$ cat src/rtl/rr_arbiter.sv
// Round-robin arbiter with grant lock and hold-time preemption.
// One-hot registered grant; every handover passes through one idle cycle.
module rr_arbiter #(
    parameter int N        = 2,
    parameter int MAX_HOLD = 8
) (
    input  logic                 clk,
    input  logic                 rst,
    input  logic [N-1:0]         request,
    output logic [N-1:0]         grant,
    output logic                 grant_valid,
    output logic [$clog2(N)-1:0] grant_id
);

    localparam int IW = $clog2(N);
    localparam int HW = (MAX_HOLD > 0) ? $clog2(MAX_HOLD + 1) : 1;

    typedef enum logic {
        IDLE  = 1'b0,
        GRANT = 1'b1
    } state_t;

    state_t          state_q, state_d;
    logic [N-1:0]    grant_q, grant_d;
    logic            valid_q, valid_d;
    logic [IW-1:0]   id_q, id_d;
    logic [IW-1:0]   last_q, last_d;
    logic [HW-1:0]   hold_q, hold_d;
    logic            found_s;
    logic [IW-1:0]   pick_s;
    logic            preempt_s;

    // First set request bit scanning upward from last+1, wrapping; MSB is the found flag.
    function automatic logic [IW:0] rr_pick(input logic [N-1:0] req, input logic [IW-1:0] last);
        logic          found;
        logic [IW-1:0] idx;
        logic [IW-1:0] kk;
        int            k;
        found = 1'b0;
        idx   = {IW{1'b0}};
        for (int i = 1; i <= N; i++) begin
            k = int'(last) + i;
            if (k >= N) begin
                k = k - N;
            end else begin
                k = k;
            end
            kk = IW'(k);
            if (!found && req[kk]) begin
                found = 1'b1;
                idx   = kk;
            end else begin
                found = found;
            end
        end
        return {found, idx};
    endfunction

    assign {found_s, pick_s} = rr_pick(request, last_q);
    assign preempt_s = (MAX_HOLD != 0) && (hold_q == HW'(MAX_HOLD)) && (|(request & ~grant_q));

    // Next-state and next-output computation.
    always_comb begin
        state_d = state_q;
        grant_d = grant_q;
        valid_d = valid_q;
        id_d    = id_q;
        last_d  = last_q;
        hold_d  = hold_q;
        case (state_q)
            IDLE: begin
                if (found_s) begin
                    state_d = GRANT;
                    grant_d = {{(N-1){1'b0}}, 1'b1} << pick_s;
                    valid_d = 1'b1;
                    id_d    = pick_s;
                    hold_d  = HW'(1);
                end else begin
                    state_d = IDLE;
                end
            end
            GRANT: begin
                // Release and preemption both go through an all-zero dead cycle.
                if (!request[id_q] || preempt_s) begin
                    state_d = IDLE;
                    grant_d = {N{1'b0}};
                    valid_d = 1'b0;
                    id_d    = {IW{1'b0}};
                    last_d  = id_q;
                    hold_d  = {HW{1'b0}};
                end else if ((MAX_HOLD != 0) && (hold_q < HW'(MAX_HOLD))) begin
                    hold_d = hold_q + HW'(1);
                end else begin
                    hold_d = hold_q;
                end
            end
            default: begin
                state_d = IDLE;
                grant_d = {N{1'b0}};
                valid_d = 1'b0;
                id_d    = {IW{1'b0}};
                hold_d  = {HW{1'b0}};
            end
        endcase
    end

    // State and output registers with synchronous reset.
    always_ff @(posedge clk) begin
        if (rst) begin
            state_q <= IDLE;
            grant_q <= {N{1'b0}};
            valid_q <= 1'b0;
            id_q    <= {IW{1'b0}};
            last_q  <= IW'(N - 1);
            hold_q  <= {HW{1'b0}};
        end else begin
            state_q <= state_d;
            grant_q <= grant_d;
            valid_q <= valid_d;
            id_q    <= id_d;
            last_q  <= last_d;
            hold_q  <= hold_d;
        end
    end

    assign grant       = grant_q;
    assign grant_valid = valid_q;
    assign grant_id    = id_q;

endmodule

$ cat config.mk
export PLATFORM = ihp-sg13g2
export DESIGN_NAME = rr_arbiter
export DESIGN_NICKNAME = d
export VERILOG_FILES = /design/src/rtl/rr_arbiter.sv
export SDC_FILE = /design/constraint.sdc
export NUM_CORES = 1
export LEC_CHECK = 0
export BUFFER_PORTS_ARGS = -buffer_cell sg13g2_buf_4
export CELL_PAD_IN_SITES_DETAIL_PLACEMENT = 1
export CELL_PAD_IN_SITES_GLOBAL_PLACEMENT = 1
export CORE_AREA = 25 25 88 91
export CTS_CLUSTER_SIZE = 6
export DETAILED_ROUTE_END_ITERATION = 8
export DIE_AREA = 0 0 113 116
export PLACE_DENSITY = 0.45
export SETUP_SLACK_MARGIN = 0.5
export SLEW_MARGIN = 40
export SYNTH_ARGS = -nofsm -noshare
export SYNTH_HDL_FRONTEND = slang
export SYNTH_SLANG_ARGS = --single-unit
$ cat constraint.sdc
create_clock -name clk -period 1.3 [get_ports clk]
set_input_delay 0.195 -clock clk [delete_from_list [all_inputs] [get_ports clk]]
set_output_delay 0.195 -clock clk [all_outputs]
set_load 0.02 [all_outputs]
Word level (Yosys, flattened, before mapping)
Cells that the tools add are included.

$add $sub $neg: 5. Magnitude comparators: 6. Equal/unequal tests: 4. Shift operators: 1. Mux-type cells: 27. Bitwise gates (word level): 3. Reduce and logical (&&, ||, !) cells: 9.

Operators with widths (number): 2-to-1 mux 1 bit (17); 2-to-1 mux 4 bit (3); one-hot mux 4 bit (2 select lines) (1); < comparator 1 x 2 -> 1 bit (second input constant) (3); one-hot mux 1 bit (2 select lines) (3); AND reduction 2 bit (3); adder 4 x 1 -> 4 bit (second input constant) (1); == test 4 bit (second input constant) (1); < comparator 4 bit (second input constant) (1); 2-to-1 mux 2 bit (2); one-hot mux 2 bit (2 select lines) (1); adder 1 x 2 -> 3 bit (second input constant) (1); greater-or-equal comparator 3 x 2 -> 1 bit (second input constant) (1); != test 3 x 1 -> 1 bit (second input constant) (1); adder 1 x 1 -> 2 bit (second input constant) (1); AND 2 bit (1); greater-or-equal comparator 2 bit (second input constant) (1); logical AND 1 bit (2); zero test 1 bit (2); != test 2 x 1 -> 1 bit (second input constant) (1); != test 2 bit (second input constant) (1); inverter 2 bit (1); OR reduction 2 bit (1); << shifter 1 x 1 -> 2 bit (first input constant) (1); other kinds (3) (4).

Flip-flop bits (word level): 10. Bits of input ports: 4. Output and inout bits: 4. Logic and storage cells: 61.

Logic depth before layout (Yosys ltp)
Gate-level depths: netlist of run 1.

Depth after elaboration: 12. Mapped depth: 5. Depth with buffers taken out: 5.

Worst setup path after synthesis of run 1
Ideal clock, no wire load.

Path type: reg2reg. Start point: reg hold_q[2]. End point: reg last_q. Setup time: 0.126 ns. Arrival time: 0.748 ns. Required time: 1.174 ns. Setup slack: 0.426 ns. Cell stages (with the launch flop): 6. Buffers on the path: 0. Period minus slack after synthesis: 0.874 ns. Path through: dfrbpq_1 > nand2b_2 > nor4_2 > nor3_1 > o21ai_1 > nand3_1.

Cells in the longest elaborated chain, start to end: 4.

RTL lines: start, declared (line 28) `logic [HW-1:0] hold_q, hold_d;`; start signal, assigned (line 115) `hold_q <= {HW{1'b0}};`; start signal, assigned (line 122) `hold_q <= hold_d;`; == test 4 bit (line 60) `assign preempt_s = (MAX_HOLD != 0) && (hold_q == HW'(MAX_HOLD)) && (|(request & ~grant_q));`; logical AND 1 bit (line 60); logical OR 1 bit (line 84) `if (!request[id_q] || preempt_s) begin`; AND reduction 2 bit (no source line); end signal, assigned (line 114) `last_q <= IW'(N - 1);`; end signal, assigned (line 121) `last_q <= last_d;`; end, declared (line 27) `logic [IW-1:0] last_q, last_d;`.

No other way between the ends. A chain may end at the register's enable or synchronous reset.

Final worst setup path of run 1
Start point: reg hold_q[2]. End point: reg grant_q[1] (netlist: grant[1]).

Cells in the longest elaborated chain, start to end: 5.

RTL lines: == test 4 bit (line 60); logical AND 1 bit (line 60); logical OR 1 bit (line 84); != test 2 x 1 -> 1 bit (no source line); AND reduction 2 bit (no source line); end signal, assigned (line 111) `grant_q <= {N{1'b0}};`; end signal, assigned (line 118) `grant_q <= grant_d;`; end, declared (line 24) `logic [N-1:0] grant_q, grant_d;`.

No other way between the ends.

==> results of run 1 <==
==> Yosys cell counts <==
cell type | n | area [µm²]
a21oi_1 | 7 | 63.5
nor4_2 | 1 | 21.8
tiehi | 1 | 7.26
nand2b_2 | 1 | 14.5
nor3_1 | 4 | 36.3
nand3_1 | 2 | 18.1
nor3_2 | 1 | 16.3
nor4_1 | 2 | 21.8
inv_1 | 9 | 49.0
nand4_1 | 1 | 10.9
nor2_1 | 6 | 43.5
nand2_1 | 5 | 36.3
buf_1 | 1 | 7.26
o21ai_1 | 10 | 90.7
dfrbpq_1 | 9 | 441
a22oi_1 | 1 | 10.8
nand2b_1 | 3 | 27.2
and2_1 | 2 | 18.1
or2_1 | 1 | 9.07
==> power by group through the flow <==
| stage | sequential [mW] | clock (mW) | combinational, mW |
|---|---|---|---|
| floorplan | 0.412 | 0 | 0.0382 |
| global placement | 0.412 | 0 | 0.0739 |
| detailed placement | 0.412 | 0 | 0.0731 |
| CTS | 0.406 | 0.126 | 0.0786 |
| global route | 0.408 | 0.137 | 0.0896 |
| finish | 0.408 | 0.114 | 0.0801 |
==> cell families after synthesis <==
kind of cell / Yosys count / share of synthesized area (%)
and+or+nand+nor: 29 / 29.0
other: 1 / 0.769
DFF: 9 / 46.7
buffers and inverters: 10 / 5.96
AOI/OAI and AO/OA: 18 / 17.5
==> cell type report <==
type | count | area (µm²) | area share [%]
Tie cell | 9 | 65.3 | 5.11
Sequential cell | 9 | 454 | 35.5
Timing Repair Buffer | 18 | 189 | 14.8
Clock inverter | 1 | 5.44 | 0.426
Clock buffer | 3 | 27.2 | 2.13
Multi-Input combinational cell | 47 | 488 | 38.2
Inverter | 9 | 49.0 | 3.84
==> through the flow <==
stage / utilization [%] / power, mW / cell area [µm²] / std cells
after floorplan: - / 0.450 / 1020 / 75
after global placement: 28.1 / 0.486 / 1120 / 82
after detailed placement: 28.1 / 0.485 / 1120 / 82
after CTS: 30.9 / 0.611 / 1240 / 93
after global routing: 31.9 / 0.635 / 1280 / 96
final: 31.9 / 0.602 / 1280 / 96
==> cells in the final DEF, fill, tap and decap left out, drive strengths merged <==
cell type,n
nor3,5
nor4,3
nand3,2
nand4,1
nor2,6
a22oi,1
inv,10
dfrbpq,9
and2,2
or2,1
a21oi,7
nand2b,4
nand2,5
tiehi,9
buf,21
o21ai,10
==> metal layers <==
metal / wire (µm) / share of wire (%) / up-vias / global-route usage [%]
Metal4: 16 / 0.77 / 0 / 0
Metal1: - / - / 282 / -
Metal5: 0 / 0 / - / 0
Metal2: 1210 / 59 / 203 / 6.15
Metal3: 837 / 41 / 4 / 3.33
==> worst max-delay path by stage <==
| stage | startpoint | end |
|---|---|---|
| 3_3_place_gp | request[0] | grant_valid |
| 3_5_place_dp | request[0] | grant_valid |
| 6_report | hold_q[2] | grant[1] |
| 4_1_cts | hold_q[2] | grant_valid |
| 2_1_floorplan | grant[0] | grant[0] |
| 5_1_grt | hold_q[2] | hold_q[1] |
==> sequential cells by signal (all words and copies together), names as in the netlist <==
register,count
hold_q,4
last_q,1
grant_valid,1
grant,2
state_q,1
==> worst max-delay path, cell delays in order (launching register included) <==
cell	delay [ns]
dfrbpq_2	0.20
nand2b_2	0.13
nor4_2	0.09
buf_2	0.12
nor3_2	0.04
o21ai_1	0.04
buf_2	0.12
o21ai_1	0.06
==> what timing repair did <==
| item | in CTS | in global routing |
|---|---|---|
| gates resized for setup | 6 | 5 |
| pin swaps | 7 | 2 |
| setup buffers | 7 | 3 |
| setup endpoints to repair | 9 | 9 |
| gates cloned | 0 | 0 |
==> results.tsv, run 1 <==
stage	metric	value	unit
die	io_pins	8	
timing	fmax	1090	MHz
finish	drive_above_1_share	31.3	%
timing	fin_crit_sh	70.7	%
detailed_routing	vias	489	
finish	area_growth	35.4	%
cts	clock-sinks	9	
die	initial_core_util	23.5	%
detailed_routing	drt_pass1_iterations	4	
timing	rsz0062_at_grt	yes	
cts	cts_hold_buf	0	
timing	min_period	0.919	ns
grt	grt_pass1_wl	3230	µm
detailed_routing	drtIter0Drc	6	
die	die-area	13100	µm²
worst_hold_path	min_from	rst	
cts	clock_path_buffers	2	
timing	tns	0	ns
detailed_routing	wl	2070	µm
placed_design	dp_hpwl	1530	µm
power_and_ir_drop	power_density	471	nW/µm²
worst_setup_path	regToRegSetupSlack	0.38	ns
power_and_ir_drop	pwr-share-clk	18.9	%
power_and_ir_drop	power.share.sequential	67.8	%
detailed_routing	wl_per_cell	21.5	µm
logic_synthesis	synth_seq_cells	9	
cts	cts_root_buffer	buf_2	
worst_setup_path	crit_fanout	4	
timing	slew_violations	0	
placed_design	dpl_worst_slack	0.256	ns
logic_synthesis	yosys_warnings	1	
timing	fanout_violations	0	
worst_hold_path	min_delay_worst_endpoint	hold_q[2]	
cts	numCtsBuffers	3	
timing	timing.hold.ws	0.181	ns
power_and_ir_drop	p_sw_share	20.6	%
timing	setup_violations	0	
timing	clock_skew	0.00155	ns
logic_synthesis	syn_area	943	µm²
placed_design	place.gp.congestion	0.469	
grt	grt_overflow	0	
logic_synthesis	seq_area_frac_synth	46.7	%
finish	diodes	0	
die	die_y	116	µm
power_and_ir_drop	leakagePower	166	nW
logic_synthesis	ys_types	19	
worst_setup_path	critical_path_required	1.35	ns
worst_setup_path	criticalPathCategory	flop to flop	
run_status	status	complete, no violations	
logic_synthesis	synthesis.instances	67	
die	taps	0	
cts	ctsHtreeMaxLevel	1	
die	dieWidth	113	µm
detailed_routing	viasPerCell	5.09	
power_and_ir_drop	p_switching	124	µW
worst_setup_path	startpoint_type	flop	
timing	fin_ws	0.381	ns
cts	cts_tree	done	
die	core-area	4010	µm²
logic_synthesis	avgSynthCellArea	14.1	µm²
power_and_ir_drop	p_comb_share	13.3	%
finish	fillCellCount	311	
worst_setup_path	arrival	0.97	ns
worst_setup_path	timing.rr.end	grant[1]	
worst_hold_path	hold_class	input pin to flop	
timing	max_slew.worst_pin.slew	0.186	ns
detailed_routing	antenna_left	0	
worst_hold_path	hold_path_depth	2	
timing	hold_viol_final	0	
power_and_ir_drop	peakVddDrop	4.17	mV
cts	clk_pin_slew	0.06	ns
grt	grt_max_degree	9	
cts	clk_latency	0.16	ns
flow_run	drv_cap	0	
grt	antenna_found_initial	0	
power_and_ir_drop	p_int	477	µW
worst_setup_path	rr_worst_depth	7	
finish	finalNetCount	101	
worst_setup_path	r2r_start	hold_q[2]	
grt	grt_pass1_vias	505	
placed_design	io_buffers	7	
detailed_routing	drc	0	
timing	slew-limit-headroom	92.6	%
grt	track_usage	2.30	%
worst_setup_path	endpoint_kind	flop	
die	rows	17	
Power figures use the tool's default switching activity.
==> inputs of run 2 (changes only) <==
Settings changed: PLACE_DENSITY 0.45 to 0.46.
Clock period 1.3 ns to 0.8 ns, I/O delays scaled along.
==> results.tsv, run 2 (same netlist as run 1, synthesis figures left out) <==
stage	metric	value	unit
placed_design	dp_hpwl	1800	µm
timing	slew-limit-headroom	92.7	%
detailed_routing	antenna_left	0	
finish	final_cell_mix	buf_1, buf_2, inv_1, o21ai_1, tiehi	
run_status	status	finished, violations left	
placed_design	placed_area	1270	µm²
grt	grt_max_degree	7	
detailed_routing	viasPerCell	5.03	
placed_design	place.gp.congestion	0.487	
power_and_ir_drop	p_comb_share	20.1	%
finish	finalNetCount	116	
timing	fanout_violations	0	
power_and_ir_drop	p_int	829	µW
finish	largest_reg_flops	4	
worst_setup_path	critical_path_required	0.84	ns
worst_setup_path	crit_fanout	3	
timing	tns	-0.962	ns
cts	ctsHtreeMaxLevel	1	
timing	fin_ws	-0.120	ns
flow_run	drv_cap	0	
die	io_pins	8	
timing	fin_crit_sh	115	%
detailed_routing	vias	558	
timing	setup_violations	9	
timing	max_slew.worst_pin.slew	0.182	ns
timing	clock_skew	0.00748	ns
cts	cts_root_buffer	buf_2	
die	core-area	4010	µm²
timing	min_period	0.920	ns
die	die-area	13100	µm²
finish	final_common_cell	buf_1	
finish	final_area	1490	µm²
worst_setup_path	criticalPathCategory	flop to flop	
die	taps	0	
power_and_ir_drop	pwr-share-clk	17.4	%
run_status	violations	setup timing	
cts	clock-sinks	9	
power_and_ir_drop	power.share.sequential	62.5	%
worst_setup_path	endpoint_kind	flop	
worst_setup_path	crit_slowest_cell	dfrbpq_1	
finish	drive_above_1_share	29.7	%
finish	area_growth	58.1	%
timing	rsz0062_at_grt	yes	
timing	hold_viol_final	0	
grt	grt_pass1_vias	663	
power_and_ir_drop	p_sw_share	20.6	%
die	die_y	116	µm
finish	utilization	37.2	%
die	initial_core_util	23.5	%
power_and_ir_drop	power_density	700	nW/µm²
worst_hold_path	hold_class	input pin to flop	
cts	cts_tree	done	
grt	grt_pass1_wl	3760	µm
grt	grt_overflow	0	
power_and_ir_drop	peakVddDrop	4.83	mV
finish	diodes	0	
die	rows	17	
grt	antenna_found_initial	0	
worst_setup_path	startpoint_type	flop	
die	dieWidth	113	µm
detailed_routing	drt_pass1_iterations	2	
power_and_ir_drop	leakagePower	155	nW
grt	track_usage	2.62	%
detailed_routing	wl_per_cell	20.2	µm
placed_design	io_buffers	7	
worst_setup_path	arrival	0.96	ns
detailed_routing	wl	2240	µm
cts	clk_latency	0.16	ns
placed_design	dpl_worst_slack	-0.167	ns
power_and_ir_drop	p_switching	215	µW
finish	top_register	hold_q	
cts	clock_path_buffers	2	
cts	cts_hold_buf	0	
detailed_routing	drc	0	
cts	numCtsBuffers	3	
timing	fmax	1090	MHz
worst_setup_path	path_cells	nand2b_2 > nor4_2 > buf_2 > nor4_2 > buf_2 > o21ai_1 > a21oi_1	
worst_setup_path	max_stage_delay	0.19	ns
timing	slew_violations	0	
detailed_routing	drtIter0Drc	28	
cts	clk_pin_slew	0.06	ns
==> run 2: cell count changes in the layout (fill, tap and decap cells not counted), sizes merged <==
cell	before	now
buf	21	36
==> run 2: cell type report <==
type | count | area, µm²
clock buffer | 3 | 27.2
fill | 303 | 2520
sequential | 9 | 446
inverter | 9 | 49.0
timing repair buffer | 33 | 408
clock inverter | 1 | 5.44
multi-input combinational | 47 | 490
tie | 9 | 65.3
==> run 2: power groups by stage <==
| stage | sequential (mW) | combinational (mW) | clock (mW) |
|---|---|---|---|
| global route | 0.653 | 0.234 | 0.214 |
| finish | 0.652 | 0.210 | 0.181 |
| floorplan | 0.672 | 0.0667 | 0 |
| detailed placement | 0.662 | 0.157 | 0 |
| global placement | 0.662 | 0.156 | 0 |
| CTS | 0.652 | 0.176 | 0.190 |
==> run 2: critical path: cells and delay by family, from the launching register on <==
kind            cells  cell delay, ns
compound gates      2            0.13
buf+inv             2            0.20
simple gates        3            0.28
flops               1            0.19
==> run 2: routing by layer <==
| metal | routed length, µm | global-route usage (%) |
|---|---|---|
| Metal2 | 1310 | 6.68 |
| Metal3 | 932 | 4.06 |
| Metal4 | 0 | 0 |
| Metal5 | 0 | 0 |
==> run 2: per-stage QoR <==
| stage | cells | hold WS [ns] | power [mW] |
|---|---|---|---|
| final | 111 | 0.110 | 1.04 |
| after global routing | 111 | 0.101 | 1.10 |
| after CTS | 109 | 0.111 | 1.02 |
| after detailed placement | 101 | 0.287 | 0.819 |
| after global placement | 101 | 0.283 | 0.819 |
| after floorplan | 75 | 0.173 | 0.739 |
==> run 2: worst paths after layout <==
check	startpoint	to	slack, ns	cells past startpoint
setup / recovery	hold_q[2]	hold_q[1]	-0.12	7
hold / removal	rst	hold_q[2]	0.11	2
setup reg to reg	hold_q[2]	hold_q[1]	-0.12	7
hold reg to reg	last_q	last_q	0.33	2
==> run 2: repair_timing <==
item,CTS,global route
gates resized for setup,6,10
endpoints found under the setup margin,13,13
setup buffers,4,2
pin swaps,3,4
==> inputs of run 3 (changes only) <==
Settings changed: ABC_AREA set to 1, PLACE_DENSITY 0.46 to 0.47.
==> results.tsv, run 3 <==
stage	metric	value	unit
run_status	status	finished, violations left	
run_status	violations	setup timing	
logic_synthesis	synthesis.instances	69	
die	core-area	4010	µm²
grt	grt_overflow	0	
cts	clk_latency	0.16	ns
die	rows	17	
finish	drive_above_1_share	31.5	%
worst_setup_path	crit_fanout	7	
logic_synthesis	synthFlopType	dfrbpq_1	
timing	fanout_violations	0	
detailed_routing	viasPerCell	4.48	
timing	fin_ws	-0.183	ns
worst_hold_path	hold_class	input pin to flop	
die	io_pins	8	
timing	timing.hold.ws	0.0862	ns
worst_hold_path	min_from	rst	
finish	fin_cells	127	
grt	track_usage	2.58	%
cts	clock-sinks	9	
grt	grt_pass1_wl	3740	µm
worst_setup_path	startpoint_type	flop	
logic_synthesis	syn_area	958	µm²
worst_setup_path	regToRegSetupSlack	-0.18	ns
detailed_routing	wl	2230	µm
die	die-area	13100	µm²
die	dieWidth	113	µm
finish	seqCellArea	448	µm²
grt	grt_pass1_vias	623	
power_and_ir_drop	totalPowerFinal	1.06	mW
detailed_routing	dr_wl_metal3	793	µm
finish	diodes	0	
placed_design	dp_hpwl	1710	µm
cts	cts_tree	done	
logic_synthesis	yosys-top-cells-area	dfrbpq_1, nand2_1, nand3_1	
worst_setup_path	r2r_start	grant[1]	
timing	fmax	1020	MHz
power_and_ir_drop	peakVddDrop	6.55	mV
logic_synthesis	seq_area_frac_synth	46.0	%
timing	clock_skew	0.00963	ns
timing	tns	-1.33	ns
worst_setup_path	crit_start	grant[1]	
logic_synthesis	yosysMostFrequentCell	nand2_1	
grt	antenna_found_initial	0	
placed_design	place.gp.congestion	0.453	
finish	multiInputGateArea	464	µm²
cts	numCtsBuffers	3	
power_and_ir_drop	leakagePower	149	nW
detailed_routing	wl_per_cell	17.6	µm
detailed_routing	vias	569	
detailed_routing	wl_metal4	16	µm
detailed_routing	wl_metal2	1420	µm
timing	slew_violations	0	
finish	largest_reg_flops	4	
finish	finalNetCount	132	
power_and_ir_drop	power_density	700	nW/µm²
placed_design	io_buffers	7	
finish	fillCellCount	327	
worst_setup_path	arrival	1.04	ns
timing	fin_crit_sh	123	%
timing	rsz0062_at_grt	yes	
finish	final_common_cell	buf_1	
placed_design	dpl_worst_slack	-0.116	ns
logic_synthesis	synth_seq_cells	9	
worst_setup_path	critical_path_required	0.85	ns
worst_setup_path	endpoint_kind	flop	
logic_synthesis	ys_top_cells_by_count	nand2_1, dfrbpq_1, nand3_1	
cts	ctsHtreeMaxLevel	1	
die	initial_core_util	23.9	%
detailed_routing	drt_pass1_iterations	3	
detailed_routing	antenna_left	0	
finish	top_register	hold_q	
cts	cts_root_buffer	buf_2	
timing	max_slew.worst_pin.slew	0.131	ns
cts	clk_pin_slew	0.07	ns
die	die_y	116	µm
logic_synthesis	avgSynthCellArea	13.9	µm²
flow_run	drv_cap	0	
logic_synthesis	ys_types	22	
logic_synthesis	yosysTopAreaCellShare	46.0	%
finish	final_cell_mix	buf_1, nand2_2, nand3_1, tiehi	
grt	grt_max_degree	8	
cts	clock_path_buffers	2	
die	taps	0	
finish	area_growth	57.6	%
logic_synthesis	yosysTopAreaCell	dfrbpq_1	
timing	hold_viol_final	0	
detailed_routing	drc	0	
timing	min_period	0.983	ns
detailed_routing	drtIter0Drc	37	
worst_setup_path	criticalPathCategory	flop to flop	
logic_synthesis	yosys_warnings	1	
cts	cts_hold_buf	0	
timing	slew-limit-headroom	94.8	%
placed_design	placed_cells	110	
timing	setup_violations	9	
-- run 3: kinds of logic after synthesis --
kind of cell / synth area share (%)
flip-flops: 46.0
buffers and inverters: 8.14
AO/OA/AOI/OAI: 9.84
other: 0.758
AND/OR/NAND/NOR: 35.2
-- run 3: power by group --
| part | switching [mW] | internal (mW) | total (mW) |
|---|---|---|---|
| Sequential | 0.0141 | 0.639 | 0.653 |
| Combinational | 0.103 | 0.112 | 0.215 |
| Clock | 0.110 | 0.0786 | 0.189 |
| Total | 0.227 | 0.829 | 1.06 |
-- run 3: worst max-delay path, stage by stage (launching register included) --
cell and delay (ns):
dfrbpq_2 0.22, buf_1 0.08, a21oi_2 0.08, nand3_1 0.15
nand2_2 0.11, buf_1 0.09, a22oi_1 0.07, nor2_2 0.07
-- run 3: layer usage --
| layer | global-route usage (%) | up-vias | part of all wire [%] |
|---|---|---|---|
| Metal1 | - | 337 | - |
| Metal2 | 7.21 | 228 | 64 |
| Metal4 | 0 | 0 | 0.72 |
| Metal3 | 3.50 | 4 | 36 |
| Metal5 | 0 | - | 0 |
-- run 3: path summary, 6_finish.rpt --
check        endpoint  cells past startpoint
max reg2reg  grant[1]                      7
min reg2reg    last_q                      2
min          grant[1]                      2
max          grant[1]                      7
-- run 3: through the flow --
stage	area, µm²	utilization (%)
2_1_floorplan	1020	-
3_3_place_gp	1310	32.8
3_5_place_dp	1310	32.8
4_1_cts	1450	36.1
5_1_grt	1510	37.6
6_report	1510	37.6
-- run 3: area by class of cell --
class | instances | share of cell area [%]
tie cells | 9 | 4.33
flip-flops and latches | 9 | 29.7
clock inverters | 1 | 0.361
multi-input cells | 47 | 30.8
repair buffers | 47 | 28.4
inverters | 11 | 4.69
clock buffers | 3 | 1.80
-- run 3: repair_timing --
item | 4_1_cts | 5_1_grt
gates resized for setup | 10 | 6
endpoints found under the setup margin | 13 | 13
setup buffers | 7 | 6
pin swaps | 5 | 6
